### src/rtl/pll_reconfig_ctrl.sv
// PLL scan-chain reconfiguration: byte-addressed shadow serialised MSB-first into the PLL, or captured back from it.
// Requests are accepted only in IDLE (busy=0); every output is a flop, rd_data follows rd_addr by one cycle.
module pll_reconfig_ctrl #(
  parameter int CHAIN_LEN = 144,
  parameter int TIMEOUT   = 1023,
  parameter int AW        = $clog2(CHAIN_LEN/8)
) (
  input  logic          inclk0,
  input  logic          areset,
  input  logic          wr_en,
  input  logic [AW-1:0] wr_addr,
  input  logic [7:0]    wr_data,
  input  logic [AW-1:0] rd_addr,
  output logic [7:0]    rd_data,
  input  logic          start,
  input  logic          read_back,
  output logic          busy,
  output logic          done,
  output logic          error,
  output logic          scandata,
  output logic          scanclkena,
  output logic          scanwrite,
  output logic          scanread,
  output logic          configupdate,
  input  logic          scandataout,
  input  logic          scandone
);

  localparam int NBYTES  = CHAIN_LEN / 8;
  localparam int CNT_MAX = (CHAIN_LEN > TIMEOUT) ? CHAIN_LEN : TIMEOUT;
  localparam int CW      = $clog2(CNT_MAX + 1);
  localparam logic [CW-1:0] SHIFT_LAST = CW'(CHAIN_LEN - 1);
  localparam logic [CW-1:0] WAIT_LAST  = CW'(TIMEOUT - 1);
  localparam logic [AW:0]   NBYTES_W   = (AW+1)'(NBYTES);

  typedef enum logic [2:0] {
    IDLE      = 3'd0,
    RD_STROBE = 3'd1,
    SHIFT     = 3'd2,
    WR_STROBE = 3'd3,
    WAIT_DONE = 3'd4,
    UPDATE    = 3'd5
  } stateT;

  stateT                state;
  stateT                stateNext;
  logic                 readMode;
  logic                 readModeNext;
  logic [CW-1:0]        cnt;
  logic [CW-1:0]        cntNext;
  logic [CHAIN_LEN-1:0] shadow;
  logic [CHAIN_LEN-1:0] shadowNext;

  logic       wrInRange;
  logic       rdInRange;
  logic       busyD;
  logic       doneD;
  logic       errorD;
  logic       scandataD;
  logic       scanclkenaD;
  logic       scanwriteD;
  logic       scanreadD;
  logic       configupdateD;
  logic [7:0] rdDataD;

  assign wrInRange = ({1'b0, wr_addr} < NBYTES_W);
  assign rdInRange = ({1'b0, rd_addr} < NBYTES_W);

  always_ff @(posedge inclk0 or posedge areset) begin
    if (areset) begin
      state        <= IDLE;
      readMode     <= 1'b0;
      cnt          <= '0;
      shadow       <= '0;
      rd_data      <= '0;
      busy         <= 1'b0;
      done         <= 1'b0;
      error        <= 1'b0;
      scandata     <= 1'b0;
      scanclkena   <= 1'b0;
      scanwrite    <= 1'b0;
      scanread     <= 1'b0;
      configupdate <= 1'b0;
    end else begin
      state        <= stateNext;
      readMode     <= readModeNext;
      cnt          <= cntNext;
      shadow       <= shadowNext;
      rd_data      <= rdDataD;
      busy         <= busyD;
      done         <= doneD;
      error        <= errorD;
      scandata     <= scandataD;
      scanclkena   <= scanclkenaD;
      scanwrite    <= scanwriteD;
      scanread     <= scanreadD;
      configupdate <= configupdateD;
    end
  end

  // start has priority over read_back; both are dropped outside IDLE
  always_comb begin
    stateNext    = state;
    readModeNext = readMode;
    case (state)
      IDLE: begin
        if (start) begin
          stateNext    = SHIFT;
          readModeNext = 1'b0;
        end else if (read_back) begin
          stateNext    = RD_STROBE;
          readModeNext = 1'b1;
        end
      end
      RD_STROBE: stateNext = SHIFT;
      SHIFT: begin
        if (cnt == SHIFT_LAST) begin
          stateNext = readMode ? IDLE : WR_STROBE;
        end
      end
      WR_STROBE: stateNext = WAIT_DONE;
      WAIT_DONE: begin
        if (scandone) begin
          stateNext = UPDATE;
        end else if (cnt == WAIT_LAST) begin
          stateNext = IDLE;
        end
      end
      UPDATE:  stateNext = IDLE;
      default: stateNext = IDLE;
    endcase
  end

  // Counter restarts from 0 on every state change, so it indexes cycles within SHIFT and WAIT_DONE
  always_comb begin
    cntNext = '0;
    if (state != IDLE && stateNext == state) begin
      cntNext = cnt + CW'(1);
    end
  end

  // In write mode the outgoing MSB re-enters at the LSB, leaving the shadow intact after a full pass
  always_comb begin
    shadowNext = shadow;
    if (state == IDLE) begin
      if (wr_en && wrInRange) begin
        shadowNext[{wr_addr, 3'b000} +: 8] = wr_data;
      end
    end else if (state == SHIFT) begin
      shadowNext = {shadow[CHAIN_LEN-2:0], readMode ? scandataout : shadow[CHAIN_LEN-1]};
    end
  end

  always_comb begin
    busyD         = (stateNext != IDLE);
    scanclkenaD   = (stateNext == RD_STROBE) || (stateNext == SHIFT) ||
                    (stateNext == WR_STROBE) || (stateNext == WAIT_DONE);
    scanwriteD    = (stateNext == WR_STROBE);
    scanreadD     = (stateNext == RD_STROBE);
    configupdateD = (stateNext == UPDATE);
    scandataD     = (stateNext == SHIFT) && shadowNext[CHAIN_LEN-1];
    doneD         = (state == UPDATE) || ((state == SHIFT) && readMode && (stateNext == IDLE));
    errorD        = (state == WAIT_DONE) && (stateNext == IDLE);
    rdDataD       = rdInRange ? shadow[{rd_addr, 3'b000} +: 8] : 8'h00;
  end

endmodule

### config.mk
export PLATFORM = ihp-sg13g2
export DESIGN_NAME = pll_reconfig_ctrl
export DESIGN_NICKNAME = d
export VERILOG_FILES = /design/src/rtl/pll_reconfig_ctrl.sv
export SDC_FILE = /design/constraint.sdc
export NUM_CORES = 1
export LEC_CHECK = 0
export BUFFER_PORTS_ARGS = -buffer_cell sg13g2_buf_2
export CAP_MARGIN = 30
export CORE_MARGIN = 20
export CORE_UTILIZATION = 55
export CTS_CLUSTER_DIAMETER = 120
export CTS_CLUSTER_SIZE = 5
export DETAILED_ROUTE_END_ITERATION = 10
export PLACE_DENSITY = 0.78
export SYNTH_ARGS = -nofsm -noshare
export SYNTH_HDL_FRONTEND = slang
export SYNTH_SLANG_ARGS = --single-unit
### constraint.sdc
create_clock -name inclk0 -period 3.6 [get_ports inclk0]
set_input_delay 0.36 -clock inclk0 [delete_from_list [all_inputs] [get_ports inclk0]]
set_output_delay 0.36 -clock inclk0 [all_outputs]
set_load 0.02 [all_outputs]
Word-level counts from Yosys, hierarchy flattened
Index checks and enable logic that the tools add are counted.

word-level totals
  input bits = 25
  logic and storage cells = 69
  bits in registers = 174
  output and inout bits = 16

cells by class
  mux-type cells = 16
  add/sub/neg operators = 2
  $lt $le $gt $ge = 2
  equality and inequality tests = 14
  shift operators = 3
  reduce and logical (&&, ||, !) cells = 18

operators with widths
  operator                                                                  count
  144-bit two-way mux                                                       3
  144-bit bitwise mux                                                       1
  8-bit by 10-bit variable shift with 144-bit output, first input constant  1
  144-bit by 9-bit variable part select with 8-bit output                   1
  8-bit by 10-bit variable part select with 144-bit output                  1
  3-bit two-way mux                                                         5
  3-bit case mux with 5 select lines                                        1
  3-bit by 2-bit == test with 1-bit output, second input constant           4
  3-bit == test, second input constant                                      4
  10-bit by 1-bit adder with 10-bit output, second input constant           1
  10-bit == test, second input constant                                     1
  10-bit by 8-bit == test with 1-bit output, second input constant          1
  5-bit less-than comparator, second input constant                         2
  10-bit two-way mux                                                        1
  8-bit negator with 10-bit output                                          1
  8-bit two-way mux                                                         1
  3-bit by 1-bit == test with 1-bit output, second input constant           2
  1-bit logical AND                                                         6
  3-bit logical NOT                                                         2
  3-bit nonzero test                                                        2
  1-bit logical OR                                                          4
  2-bit AND reduction                                                       2
  2-bit nonzero test                                                        2
  3-bit == test                                                             1
  other kinds (3)                                                           5

Depth between registers and ports, before layout
Gate-level depths: netlist of the first run.

  word-level depth = 8
  mapped depth = 9
  depth with buffers taken out = 5

Least setup slack after synthesis of the first run
Ideal clock, no wire load.

  path type = input port to flip-flop
  from = input port wr_addr[3]
  to = register shadow[128]
  setup time = 0.122 ns
  slack = 2.176 ns
  arrival = 1.302 ns
  stages = 9
  path buffers = 4
  data required time = 3.478 ns
  cell sequence = buf_4 or2_1 buf_2 nor4_1 and2_1 buf_4 or2_1 buf_8 o21ai_1

on the way
  longest elaborated chain between the ends = 5
  elaborated cells on any way between the ends = 10
  classes of those cells = add/sub: 1; order compare: 1; eq/ne: 1; shift: 2; mux: 3; reduce/logical: 2

RTL lines
  what                                                                                                                                   line  text
  start, declared                                                                                                                        11    input logic [AW-1:0] wr_addr,
  8-bit negator with 10-bit output                                                                                                       147   shadowNext[{wr_addr, 3'b000} +: 8] = wr_data;
  8-bit by 10-bit variable part select with 144-bit output / 8-bit by 10-bit variable shift with 144-bit output (equally long branches)  147
  144-bit bitwise mux                                                                                                                    147
  144-bit two-way mux                                                                                                                    146   if (wr_en && wrInRange) begin
  144-bit two-way mux                                                                                                                    145   if (state == IDLE) begin
  end signal, assigned                                                                                                                   88    shadow <= shadowNext;
  end, declared                                                                                                                          51    logic [CHAIN_LEN-1:0] shadow;

Several ways; a longest one is shown, not always the timed one. The select of a mux whose other input is x is not followed.
A chain may end at the register's enable or synchronous reset.

Final worst setup path of the first run
  from = register state[1]
  to = register shadow[73]

on the way
  longest elaborated chain between the ends = 3
  elaborated cells on any way between the ends = 6
  classes of those cells = eq/ne: 2; mux: 1; reduce/logical: 3

RTL lines
  what                                                                                             line      text
  start, declared                                                                                  45        stateT state;
  start signal, assigned                                                                           85        state <= stateNext;
  3-bit logical NOT / 3-bit by 2-bit == test with 1-bit output (equally long branches)             145, 149
  2-bit by 1-bit != test with 1-bit output (no line) / 2-bit nonzero test (equally long branches)  n/a
  2-bit AND reduction (no line)                                                                    n/a

Several ways; a longest one is shown, not always the timed one.

==> run summary, run 1 <==
In the routed layout, each cell is associated on average with a via count of 7.30. At the worst endpoint, the required time is 3.85 ns. The area occupied by multi-input gates was 6810 um2. The run gives 35 as the number of distinct library cells after synthesis. The die height is 213 um. The checks that failed: fanout limit.

The detail route stage leaves a number of antenna-violating nets equal to 0. The tools report the worst setup timing slack at the placement stage as 1.79 ns. The layout cell share with drive strength beyond 1 came out at 0.110. The tools report the DRC violation total after the first TritonRoute iteration as 564. The cell type contributing the most total cell area after synthesis was sg13g2_dfrbpq_1. After detailed routing, the number of remaining DRC violations is 0.

Type of the worst min-delay path: in2reg. The logs give 0.517 for the relative contribution of sequential cells to total power and 0 for the number of endpoints with negative hold slack in the final report. Entering global routing, the biggest net connects 17 pins. The logs give 951 for the net count after synthesis and 0 for the count of hold buffers inserted by post-cts repair. In this run the worst setup path terminates at shadow[73]$_DFFE_PP0P_.

The logs give 26.7 mm for the detailed placer's ending HPWL and 0 for the number of setup buffers added after CTS. The remaining max-slew budget at the tightest pin is 0.757, and the post-synthesis compound-gate area fraction is 0.159. Post-cts sizing count: 0.

The run gives 5.31 mW as the cell internal power dissipation. The tools report the count of boundary I/O pins as 41. In this run the register-to-register setup slack is 1.79 ns.

The finished cells cover 18,100 um2. The number of global-route vias before repair is 7,474. Setup violations remaining at the end of the flow were counted as 0. The weighted congestion at the end of routability-driven global placement is 0.551, and the number of search-and-repair iterations in the first detailed-routing pass is 5. The tools report the maximum VDD drop as 0.00640 V. The floorplan step defined a die boundary enclosing 45,200 um2. Among all flip-flop cells after synthesis, the most frequent one is sg13g2_dfrbpq_1.

The start point of the critical path is state[1]$_DFF_PP0_. Number of sinks driven by the clock tree: 174. The critical path is of the reg2reg type. The worst-margin pin slew is 0.609 ns. The tools report the power share of the combinational group as 0.211.

Once routing completed, OpenROAD measured the worst setup slack at 1.79 ns. The flow ran to the end, but the final reports show violations. On the final layout, the worst clock skew is 0.0112 ns. The quantity of I/O buffers inserted on ports was 40; the TritonCTS buffer count was 49. In this run the clock root is driven by a sg13g2_buf_8. The sequential share of the synthesized area is 0.520, and the max-fanout violation count is 1.

The initial antenna violation count is 0. The tools report the core area as 28,700 um2. The clock latency reported for the late side of the worst-skew pair was 0.38 ns.

In this run, synthesis produced a sequential element count of 174. The buffer depth of the longest clock path was 3. Each instance of the synthesized netlist takes up on average 17.7 um2. Hold timing on the final database bottoms out at a slack of 0.166 ns.

The run gives 1.92 mW as the switching power summed over all nets. The share of the clock period used by the worst path after layout was 0.503; the H-tree level count was 5. The layout has 1,383 filler cells. The number of cells on the worst reg-to-reg path is 9. Parity-gate share of the synthesized area counting xor and xnor cells: 0.00709. TritonCTS built the clock tree. The worst setup path is launched from a flip-flop. Setup total negative slack on the finished layout was measured at 0 ns. Clock-pin slew was measured on the worst setup and hold paths at 0.03 ns.

Across the run, the number of max-cap violations was 0. The worst register-to-register path ends at shadow[73]$_DFFE_PP0P_. Summing all flip-flop and latch instances after layout gives 8520 um2.

The final-report max-slew violation count was 0; the power density of the placed cells was 398 nW/um2. The tools report the global-route wire length before repair as 53.8 mm. The source of the worst register-to-register timing path is state[1]$_DFF_PP0_. Yosys warning count: 1. The run gives 0.272 as the part of the total power dissipated in the clock network.

Setup repair after global routing left no endpoint under its margin. The design draws 7.22 mW. The switching fraction of total power was 0.265.

After detailed routing, the average wire length per cell comes to 33.8 um. STA classifies the critical path endpoint as a flip-flop. By area, the combinational part of the netlist is dominated by simple AND/OR/NAND/NOR gates. The routed layout has 7,566 vias.

The final critical-path required period is 1.81 ns. 0 antenna diodes ended up in the layout. The cell row count is 44.

The total global-route track usage is 0.104. The largest fanout of any net on the critical path is 8, and the total cell area at the placement stage is 16,600 um2. The share of synthesized area spent on multiplexers was 0.0844; the effective utilization at floorplan was 0.572. The run gives 2.06 ns as the data arrival time of the critical path. The growth of design area from synthesis to finish is 10.6%. Wires add up to 35.1 mm.

The share of synthesized cell area in and, or, nand and nor gates is 0.165, and the layout net count is 1,050. Summed over all layers, the global routing overflow is 0. Ranked by total cell area, the synthesized netlist is headed by sg13g2_dfrbpq_1 (52%), sg13g2_nand2_1 (10%), sg13g2_a22oi_1 (9.0%), sg13g2_mux4_1 (7.4%), sg13g2_o21ai_1 (4.0%). Post-synthesis instance area: 16,400 um2.

For this run, the top clock speed supported by timing is 552 MHz. The floorplan step set the die width to 213 um. The area fraction of the dominant cell type after synthesis is 0.520, and the number of tapcells is 0.

The gate count after technology mapping was 926; the leakage dissipation was 778 nW.
[metal layers]
metal / global-route usage / vias up / routed length [um]
Metal4: 0.00651 / 9 / 2450
Metal5: 0 / - / 80
Metal1: - / 3656 / -
Metal3: 0.165 / 339 / 15700
Metal2: 0.256 / 3562 / 16900
[logic make-up (layout without fill, tap and decap cells)]
logic type | count (synthesis) | in the layout
and+or+nand+nor | 338 | 338
AOI/OAI and AO/OA | 245 | 245
DFF | 174 | 174
buffers and inverters | 120 | 231
muxes | 41 | 41
xor gates and xnor gates | 8 | 8
[synthesized netlist by cell type, types with 6 or more instances]
cell and n:
sg13g2_a21o_1 24, sg13g2_a21oi_2 9, sg13g2_a22oi_1 136, sg13g2_and2_1 16, sg13g2_buf_1 48, sg13g2_buf_2 14
sg13g2_buf_4 11, sg13g2_buf_8 7, sg13g2_dfrbpq_1 174, sg13g2_inv_1 39, sg13g2_mux2_1 9, sg13g2_mux4_1 32
sg13g2_nand2_1 235, sg13g2_nand2b_1 9, sg13g2_nor2_1 23, sg13g2_nor2_2 10, sg13g2_nor2b_1 7, sg13g2_nor4_1 6
sg13g2_o21ai_1 72, sg13g2_or2_1 6
[cell type report]
class	count	area share
clock buffer	49	0.0829
sequential	174	0.470
multi-input combinational	632	0.376
timing repair buffer	129	0.0556
clock inverter	14	0.00420
inverter	39	0.0117
[power by group through the flow]
stage	Combinational (mW)	Clock, mW	Sequential [mW]
3_3_place_gp	1.45	0	3.74
4_1_cts	1.50	1.97	3.73
2_1_floorplan	1.17	0	3.66
6_report	1.53	1.96	3.73
3_5_place_dp	1.49	0	3.75
5_1_grt	1.67	2.06	3.78
[cells in the final DEF (no fill, tap or decap), types with 3 or more instances in the layout]
cell and instances:
sg13g2_a22oi_1 136, sg13g2_nor2_1 23, sg13g2_xor2_1 5, sg13g2_a21oi_2 9, sg13g2_nor3_1 4, sg13g2_and2_1 16, sg13g2_or2_1 6, sg13g2_buf_16 16
sg13g2_nand4_1 5, sg13g2_nor2_2 10, sg13g2_nand3_1 5, sg13g2_o21ai_1 72, sg13g2_nor4_1 6, sg13g2_inv_1 53, sg13g2_dfrbpq_1 174, sg13g2_mux2_1 9
sg13g2_a21oi_1 3, sg13g2_a21o_1 24, sg13g2_buf_2 40, sg13g2_mux4_1 32, sg13g2_nor2b_1 7, sg13g2_buf_8 33, sg13g2_nand2_1 235, sg13g2_nand2b_1 9
sg13g2_xnor2_1 3, sg13g2_buf_1 89
[critical path: stages (launching register included)]
cell and delay [ns]:
sg13g2_dfrbpq_1 0.25, sg13g2_nand2b_1 0.11, sg13g2_nor2_1 0.26, sg13g2_buf_1 0.25, sg13g2_buf_1 0.17, sg13g2_buf_1 0.16
sg13g2_buf_1 0.20, sg13g2_a21oi_2 0.14, sg13g2_nand2_1 0.07, sg13g2_nand2_1 0.06
[how the worst min path moves through the flow]
stage / start / to / slack [ns] / cells after the start
after detailed placement: shadow[59]$_DFFE_PP0P_ / shadow[59]$_DFFE_PP0P_ / 0.29 / 2
after global placement: shadow[26]$_DFFE_PP0P_ / shadow[26]$_DFFE_PP0P_ / 0.29 / 2
final: start / readMode$_DFFE_PP0P_ / 0.17 / 2
after CTS: start / readMode$_DFFE_PP0P_ / 0.14 / 2
after floorplan: shadow[15]$_DFFE_PP0P_ / shadow[15]$_DFFE_PP0P_ / 0.28 / 2
after global routing: start / readMode$_DFFE_PP0P_ / 0.17 / 2
[through the flow]
step                      instances   util
after floorplan                 926      -
after global placement          974  0.578
after detailed placement        974  0.578
after CTS                      1037  0.633
after global routing           1037  0.633
final                          1037  0.633
[flip-flops by register name (all words and copies together) (netlist names)]
| name | count |
|---|---|
| scanread | 1 |
| shadow | 144 |
| error | 1 |
| state | 3 |
| done | 1 |
| scandata | 1 |
| scanclkena | 1 |
| scanwrite | 1 |
| cnt | 10 |
| configupdate | 1 |
| readMode | 1 |
| rd_data | 8 |
| busy | 1 |
(Power assumes the default switching activity.)
==> run 2, diff against run 1 <==
--- a/config.mk
+++ b/config.mk
@@ -5,6 +5,7 @@
 export SDC_FILE = /design/constraint.sdc
 export NUM_CORES = 1
 export LEC_CHECK = 0
+export ABC_AREA = 1
 export BUFFER_PORTS_ARGS = -buffer_cell sg13g2_buf_2
 export CAP_MARGIN = 30
 export CORE_MARGIN = 20
@@ -12,7 +13,7 @@
 export CTS_CLUSTER_DIAMETER = 120
 export CTS_CLUSTER_SIZE = 5
 export DETAILED_ROUTE_END_ITERATION = 10
-export PLACE_DENSITY = 0.78
+export PLACE_DENSITY = 0.75
 export SYNTH_ARGS = -nofsm -noshare
 export SYNTH_HDL_FRONTEND = slang
 export SYNTH_SLANG_ARGS = --single-unit
==> constraint.sdc (replaced) <==
create_clock -name inclk0 -period 1.8 [get_ports inclk0]
set_input_delay 0.18 -clock inclk0 [delete_from_list [all_inputs] [get_ports inclk0]]
set_output_delay 0.18 -clock inclk0 [all_outputs]
set_load 0.02 [all_outputs]
==> run 2 against run 1 <==
  * The run still ends with fanout limit unresolved
  * Die area rose by 4.5%
  * First-iteration DRC count is 45% higher
  * Area after synthesis is 5.5% higher
  * Combinational power rose by 110%
  * Utilization grew 1.5 points
  * Non-clock buffer count grew 74
  * Final cell count is 38% higher
  * Critical path depth stayed put
  * Final area rose by 10%
  * Largest cell class unchanged
==> run summary, run 2 <==
The number of search-and-repair iterations in the first detailed-routing pass was 4 (-1); the CTS clock-pin slew for the worst setup and hold paths was 0.03 ns (about the same). The final-report max-slew violation count is 0 (unchanged). Mean routed wirelength per cell: 29.6 um (-13%).

The most used flip-flop cell after synthesis is sg13g2_dfrbpq_1. TritonCTS built the clock tree. The detailed placer's ending HPWL is 32.7 mm (+23%), and the delay contributed by the slowest stage of the critical path is 0.38 ns (+0.12 ns). The average via count per standard cell was 6.77 (-7.2%); the remaining max-slew budget at the tightest pin was 0.852 (+0.0948).

sg13g2_nand2_1 is the most common cell in the netlist. Register with the most flip-flops: shadow. The global-route wire length before repair came out at 63.9 mm (+19%). Summed over all instances, the cell type with the most area after synthesis is sg13g2_dfrbpq_1.

The DRC violation count after routing was 0 (unchanged). The signal on the critical path passes through nor2_1 -> nand3_1 -> buf_4 -> inv_1 -> nand2_1 -> nor2_2 -> nand3_1 -> nand3_1 -> nand2_1. The logs give 5 (unchanged) for the H-tree level count and 0.493 (-0.0271) for the sequential share of the synthesized area. The x dimension of the die came out at 217 um (+2.2%). The number of vias in the routed layout was 9,667 (+28%); the routed wire length was 42.2 mm (+20%). STA classifies the critical path startpoint as a flip-flop. Worst-case clock skew: 0.0214 ns (+0.0102 ns). The leakage dissipation is 791 nW (+1.7%).

The total number of cells along the worst setup path was 9 (unchanged). The flow ran to the end, but the final reports show violations. The logs give 1 (unchanged) for the Yosys warning count and 174 (unchanged) for the number of sinks driven by the clock tree. The tools report the total cell area at the placement stage as 18,300 um2 (+11%).

The buffer depth of the longest clock path is 3 (unchanged), and the average cell area after synthesis is 14.0 um2 (-21%). Final-layout setup total negative slack: 0 ns (unchanged). Core area: 30,800 um2 (+7.5%). The die outline area came out at 47,200 um2 (+4.5%).

The tools report the max-capacitance violation count as 0 (unchanged). The total global-route track usage was 0.117 (+0.0129). For the TritonCTS buffer count, the log shows 49 (unchanged).

The gate count after technology mapping is 1,237 (+34%). The total buffers and inverters traversed by the critical path is 2 (-2), and the growth of design area from synthesis to finish is 15.3%. The worst-margin pin slew was 0.371 ns (-0.238 ns).

In this run the clock root is driven by a sg13g2_buf_8. The path class of the tightest hold or removal check is in2async. For the layout net count, the log shows 1,441 (+37%). The power density of the placed cells was 724 nW/um2 (+82%). The number of global-route vias before repair is 9,425 (+26%), and the count of cells along the worst register-to-register path is 9 (unchanged).

The largest registers in the layout are shadow (144), cnt (10), rd_data (8). For the weighted congestion at the end of routability-driven global placement, the log shows 0.583 (+5.9%). Total chip power: 14.4 mW (+100%). The data arrival time of the critical path is 1.89 ns (-0.17 ns).

The number of distinct library cells after synthesis is 23 (-34%). The cell with the biggest individual delay on the critical path is sg13g2_nand3_1. The largest fanout of any net on the critical path came out at 8 (unchanged).

The library cell used most frequently in the layout, excluding fill and tap cells, is sg13g2_nand2_1. In the layout the commonest cells are sg13g2_nand2_1 (227), sg13g2_dfrbpq_1 (174), sg13g2_buf_1 (144). The initial antenna violation count is 0 (unchanged).

The critical path required time came out at 2.04 ns (-1.81 ns). Setup repair after global routing left no endpoint under its margin. The run gives 0 (unchanged) as the number of diodes. Quantity of I/O buffers inserted on ports: 40 (unchanged). The checks that failed: fanout limit. The tools report the number of endpoints with negative hold slack in the final report as 0 (unchanged). By area the synthesized netlist is led by sg13g2_dfrbpq_1 (49%), sg13g2_nand2_1 (9.5%), sg13g2_a22oi_1 (7.5%), sg13g2_nand3_1 (7.3%), sg13g2_o21ai_1 (5.3%).

The top achievable clock speed came out at 606 MHz (+9.6%). STA classifies the critical path endpoint as a flip-flop. The remaining number of nets flagged by the antenna check after routing was 0 (unchanged); the net count after synthesis was 1,262 (+33%). The kind of cell adding the most delay to the critical path was simple AND/OR/NAND/NOR gates.

By count the netlist is led by sg13g2_nand2_1 (227), sg13g2_dfrbpq_1 (174), sg13g2_nand3_1 (139), sg13g2_inv_1 (128), sg13g2_a22oi_1 (119). The share of the clock period used by the worst path after layout works out to 0.917 (+0.414). For the max-fanout violation count, the log shows 1 (unchanged). The clock latency reported for the late side of the worst-skew pair came out at 0.39 ns (about the same). The tools report the DRC violation total after the first TritonRoute iteration as 819 (+45%).

The flip-flop count of the largest register, all copies and words added is 144 (unchanged), and the final-report setup violation count is 0 (unchanged). The final critical-path required period came out at 1.65 ns (-0.159 ns). The run gives 0.648 (+0.0148) as the fraction of the core area covered by cells at the end of the flow. The maximum number of pins on one net before global-route repair was 17 (unchanged); the final non-filler cell area was 19,900 um2 (+10%).

The area fraction of the dominant cell type after synthesis came out at 0.493 (-0.0271). The die height was 217 um (+2.2%). Dominant cell type by count on the critical path: sg13g2_nand3_1. For the cell row count, the log shows 46 (+4.5%). The tools report the number of tapcells as 0 (unchanged). The layout cell share with drive strength beyond 1 is 0.0861 (-0.0238). The worst setup path is of the reg2reg kind. The post-synthesis instance area came out at 17,300 um2 (+5.5%).

For the effective utilization at floorplan, the log shows 0.562 (-0.0104). The count of boundary I/O pins was 41 (unchanged). The overall overflow remaining after global route came out at 0 (unchanged).

Synthesized flop and latch total: 174 (unchanged). The maximum VDD drop is 0.0169 V (+160%).
[run 2: changes by cell type in the layout (fill, tap and decap cells not counted), sizes merged, moves of 18 or more]
cell	before	now
nand2b	10	38
nand3	5	139
a21oi	12	77
buf	178	251
o21ai	72	101
inv	53	147
nor2	33	112
a21o	24	0
and2	18	0
mux4	32	0
[run 2: cell families after synthesis]
group                  synth area share
buffers and inverters            0.0772
flip-flops                        0.493
AO/OA/AOI/OAI                     0.169
XOR/XNOR                        0.00336
AND/OR/NAND/NOR                   0.257
[run 2: path summary, 6_finish.rpt]
kind	slack [ns]	start	endpoint
max reg2reg	0.15	state[2]$_DFF_PP0_	shadow[124]$_DFFE_PP0P_
min in group inclk0	0.04	wr_data[2]	shadow[2]$_DFFE_PP0P_
min reg2reg	0.30	cnt[0]$_DFF_PP0_	cnt[0]$_DFF_PP0_
max in group asynchronous	1.05	areset	shadow[57]$_DFFE_PP0P_
min	0.04	areset	shadow[138]$_DFFE_PP0P_
max	0.15	state[2]$_DFF_PP0_	shadow[124]$_DFFE_PP0P_
[run 2: report_power, final]
group          internal, mW  switching (mW)
clock                  2.66            1.29
sequential             6.79           0.533
combinational          1.10            2.05
[run 2: metrics by stage]
| stage | std cells | hold WS (ns) | setup WS, ns |
|---|---|---|---|
| 2_1_floorplan | 1237 | 0.259 | 0.486 |
| 3_3_place_gp | 1360 | 0.284 | 0.196 |
| 3_5_place_dp | 1361 | 0.288 | 0.109 |
| 4_1_cts | 1425 | 0.00967 | 0.0826 |
| 5_1_grt | 1428 | -0.0257 | 0.0842 |
| 6_report | 1428 | 0.0395 | 0.149 |
[run 2: area by class of cell]
class	instances	area, um2
fillers	1593	10900
repair buffers	203	1660
inverters	133	742
multi-input cells	855	7440
clock buffers	49	1500
flip-flops and latches	174	8520
clock inverters	14	76.2
[run 2: layer usage]
layer,up-vias,track usage,part of all wire,routed length [um]
Metal1,4663,-,-,-
Metal2,4437,0.281,0.45,19100
Metal3,544,0.188,0.45,19000
Metal4,23,0.00779,0.087,3680
Metal5,-,0.00320,0.0095,399
[run 2: repair_timing]
item,4_1_cts,5_1_grt
hold endpoints to repair,1,0
hold buffers,1,0
setup buffers,0,3
endpoints found under the setup margin,0,53
gates resized for setup,0,1
==> run 3, diff against run 2 <==
==> constraint.sdc (replaced) <==
create_clock -name inclk0 -period 1.8 [get_ports inclk0]
set_input_delay 0.09 -clock inclk0 [delete_from_list [all_inputs] [get_ports inclk0]]
set_output_delay 0.09 -clock inclk0 [all_outputs]
set_load 0.02 [all_outputs]
==> run 3 against run 2 <==
  * Clock skew fell by 0.0096 ns
  * Flip-flop and latch count did not move
  * First-iteration DRC count rose by 1.1%
  * Die area did not move
  * Register-to-register slack got worse by 0.03 ns
  * Critical endpoint is now shadow[78]$_DFFE_PP0P_
  * Utilization rose by 0.44 points
  * Highest routed layer unchanged
  * Critical path depth fell by 1
  * Count of clock-buffer cells in the layout did not move
  * The run still ends with fanout limit unresolved
  * Non-clock buffer count rose by 3
==> run summary, run 3 (synthesized netlist as in run 2, its figures left out) <==
The signal on the critical path passes through nor2_1 -> nand3_1 -> inv_1 -> nand2_1 -> nor2_2 -> nand3b_1 -> nand3_1 -> nand2_1. The logs give 0.12 ns (-0.03 ns) for the worst setup slack for register-to-register paths and 20,100 um2 (+0.68%) for the final non-filler cell area. TritonCTS built the clock tree. Data arrival time of the critical path: 1.93 ns (+0.04 ns). The layout cell share with drive strength beyond 1 came out at 0.0908 (+0.00471). The number of search-and-repair iterations in the first detailed-routing pass was 5 (+1). The weighted congestion at the end of routability-driven global placement was 0.556 (-4.7%). The tools report the maximum number of pins on one net before global-route repair as 17 (unchanged). The type of the worst min-delay path is in2reg. The die outline area came out at 47,200 um2 (unchanged). Largest fanout of any net on the critical path: 8 (unchanged). The tree is rooted in a sg13g2_buf_8. The final-report setup violation count was 0 (unchanged); the buffer depth of the longest clock path was 3 (unchanged). Initial antenna violation count: 0 (unchanged). The run gives 0.0162 V (-4.3%) as the maximum VDD drop. Setup repair after global routing left no endpoint under its margin. The run gives 1,444 (+0.21%) as the layout net count. From synthesis to final layout, the design area changed by 16.1%. The final reports fail on fanout limit. The final-layout setup total negative slack was 0 ns (unchanged).

The share of the clock period used by the worst path after layout was 0.932 (+0.0150). The TritonCTS buffer count is 49 (unchanged). The run gives 0 (unchanged) as the overall overflow remaining after global route. The leakage dissipation is 791 nW (about the same), and the number of sinks driven by the clock tree is 174 (unchanged).

The die height is 217 um (unchanged). The routed wire length is 42.4 mm (+0.38%), and the final-report max-slew violation count is 0 (unchanged). The endpoint with the worst hold slack was scanread$_DFF_PP0_. STA classifies the critical path startpoint as a flip-flop. The total cell area at the placement stage is 18,300 um2 (-0.21%). For the number of tapcells, the log shows 0 (unchanged). The mean routed wirelength per cell was 29.6 um (+0.17%). The startpoint identified for the worst register-to-register timing path is state[2]$_DFF_PP0_.

The average via count per standard cell is 6.84 (+1.1%). The flip-flop count of the largest register, all copies and words added is 144 (unchanged). Total global-route track usage: 0.118 (+0.000731).

The category of the worst setup path capture point is a flip-flop. The total chip power is 14.5 mW (+0.34%), and the critical path required time is 2.05 ns (about the same). The filler cell count in the final layout was 1,546 (-3.0%). The worst-margin pin slew was 0.489 ns (+0.118 ns); the cell row count was 46 (unchanged).

DRC violation total after the first TritonRoute iteration: 828 (+1.1%). The worst setup path is of the reg2reg kind. Along the worst hold path, the cell count comes to 5. The H-tree level count is 5 (unchanged). The number of global-route vias before repair was 9,471 (+0.49%); the count of cells along the worst register-to-register path was 8 (-1). The slowest stage of the critical path is the sg13g2_nand3b_1 cell. The final critical-path required period came out at 1.68 ns (+0.0270 ns). Ranked by flip-flop count, first place goes to shadow. The number of vias in the routed layout was 9,794 (+1.3%). The global-route wire length before repair came out at 65.0 mm (+1.7%). The total area of sequential cells is 8520 um2 (unchanged).

The top achievable clock speed is 596 MHz (-1.6%), and the delay contributed by the slowest stage of the critical path is 0.36 ns (-0.02 ns). The run finished, with violations left. The largest registers in the layout are shadow (144), cnt (10), rd_data (8).

DRC violation count after routing: 0 (unchanged). For the effective utilization at floorplan, the log shows 0.562 (unchanged). The tools report the number of endpoints with negative hold slack in the final report as 0 (unchanged). The power density of the placed cells is 721 nW/um2 (-0.34%). The quantity of I/O buffers inserted on ports came out at 40 (unchanged). The max-fanout violation count came out at 1 (unchanged). For the count of boundary I/O pins, the log shows 41 (unchanged). Leaving out fill and tap cells, the most frequent cell in the layout is sg13g2_nand2_1. The max-capacitance violation count was 0 (unchanged); the x dimension of the die was 217 um (unchanged).

The detailed placer's ending HPWL is 32.7 mm (about the same), and the core area is 30,800 um2 (unchanged). Number of diodes: 0 (unchanged). The worst register-to-register path ends at shadow[78]$_DFFE_PP0P_.

Number of placed cells counting well taps: 1,354 (-0.51%). The CTS clock-pin slew for the worst setup and hold paths is 0.03 ns (about the same), and the count of non-filler cells in the finished layout is 1,431 (+0.21%). The worst-case clock skew is 0.0118 ns (-0.00961 ns), and the remaining number of nets flagged by the antenna check after routing is 0 (unchanged). The clock latency reported for the late side of the worst-skew pair is 0.38 ns (about the same), and the area occupied by multi-input gates is 7440 um2 (about the same). In the layout the commonest cells are sg13g2_nand2_1 (227), sg13g2_dfrbpq_1 (174), sg13g2_inv_1 (141). The startpoint identified for the worst hold timing path is read_back. The remaining max-slew budget at the tightest pin came out at 0.805 (-0.0469).
[run 3: cell count changes in the layout (fill, tap and decap cells not counted), sizes merged]
| cell | before | now |
|---|---|---|
| buf | 251 | 244 |
| dlygate4sd3 | 1 | 11 |
[run 3: critical path, delay by kind of cell (launching register included)]
family,cells,cell delay (ns)
and+or+nand+nor,7,1.22
buffers and inverters,1,0.11
DFF,1,0.22
[run 3: final cells by class]
class,count,area share
clock buffers,49,0.0749
flip-flops and latches,174,0.424
multi-input cells,855,0.370
repair buffers,206,0.0894
inverters,133,0.0370
clock inverters,14,0.00379
[run 3: worst max path at each step]
stage,to,start,slack (ns),cells past startpoint
finish,shadow[78]$_DFFE_PP0P_,state[2]$_DFF_PP0_,0.12,8
global route,shadow[78]$_DFFE_PP0P_,state[2]$_DFF_PP0_,0.01,8
CTS,shadow[0]$_DFFE_PP0P_,state[2]$_DFF_PP0_,0.07,9
detailed placement,shadow[96]$_DFFE_PP0P_,state[2]$_DFF_PP0_,0.15,8
global placement,shadow[96]$_DFFE_PP0P_,state[2]$_DFF_PP0_,0.21,8
floorplan,shadow[100]$_DFFE_PP0P_,wr_addr[0],0.58,12
[run 3: report_power, final]
part / switching (mW) / internal, mW / total [mW]
clock: 1.31 / 2.66 / 3.97
sequential: 0.534 / 6.79 / 7.33
combinational: 2.04 / 1.15 / 3.19
total: 3.88 / 10.6 / 14.5
[run 3: repair_timing]
| item | in CTS | in global routing |
|---|---|---|
| setup endpoints to repair | 0 | 16 |
| setup buffers | 0 | 3 |
| resized for setup | 0 | 2 |
| hold endpoints to repair | 13 | 0 |
| hold buffers | 11 | 0 |
[run 3: through the flow]
| step | utilization | worst slack (ns) | hold slack [ns] |
|---|---|---|---|
| 3_3_place_gp | 0.593 | 0.209 | 0.277 |
| 4_1_cts | 0.651 | 0.0741 | 0.0418 |
| 2_1_floorplan | - | 0.576 | 0.201 |
| 3_5_place_dp | 0.593 | 0.146 | 0.276 |
| 5_1_grt | 0.652 | 0.0147 | 0.0666 |
| 6_report | 0.652 | 0.122 | 0.0525 |
[run 3: layer usage]
| metal | vias to the layer above | GRT usage | wire length (um) |
|---|---|---|---|
| Metal5 | - | 0 | 243 |
| Metal4 | 30 | 0.00844 | 3760 |
| Metal3 | 552 | 0.194 | 19500 |
| Metal2 | 4542 | 0.280 | 18900 |
| Metal1 | 4670 | - | - |
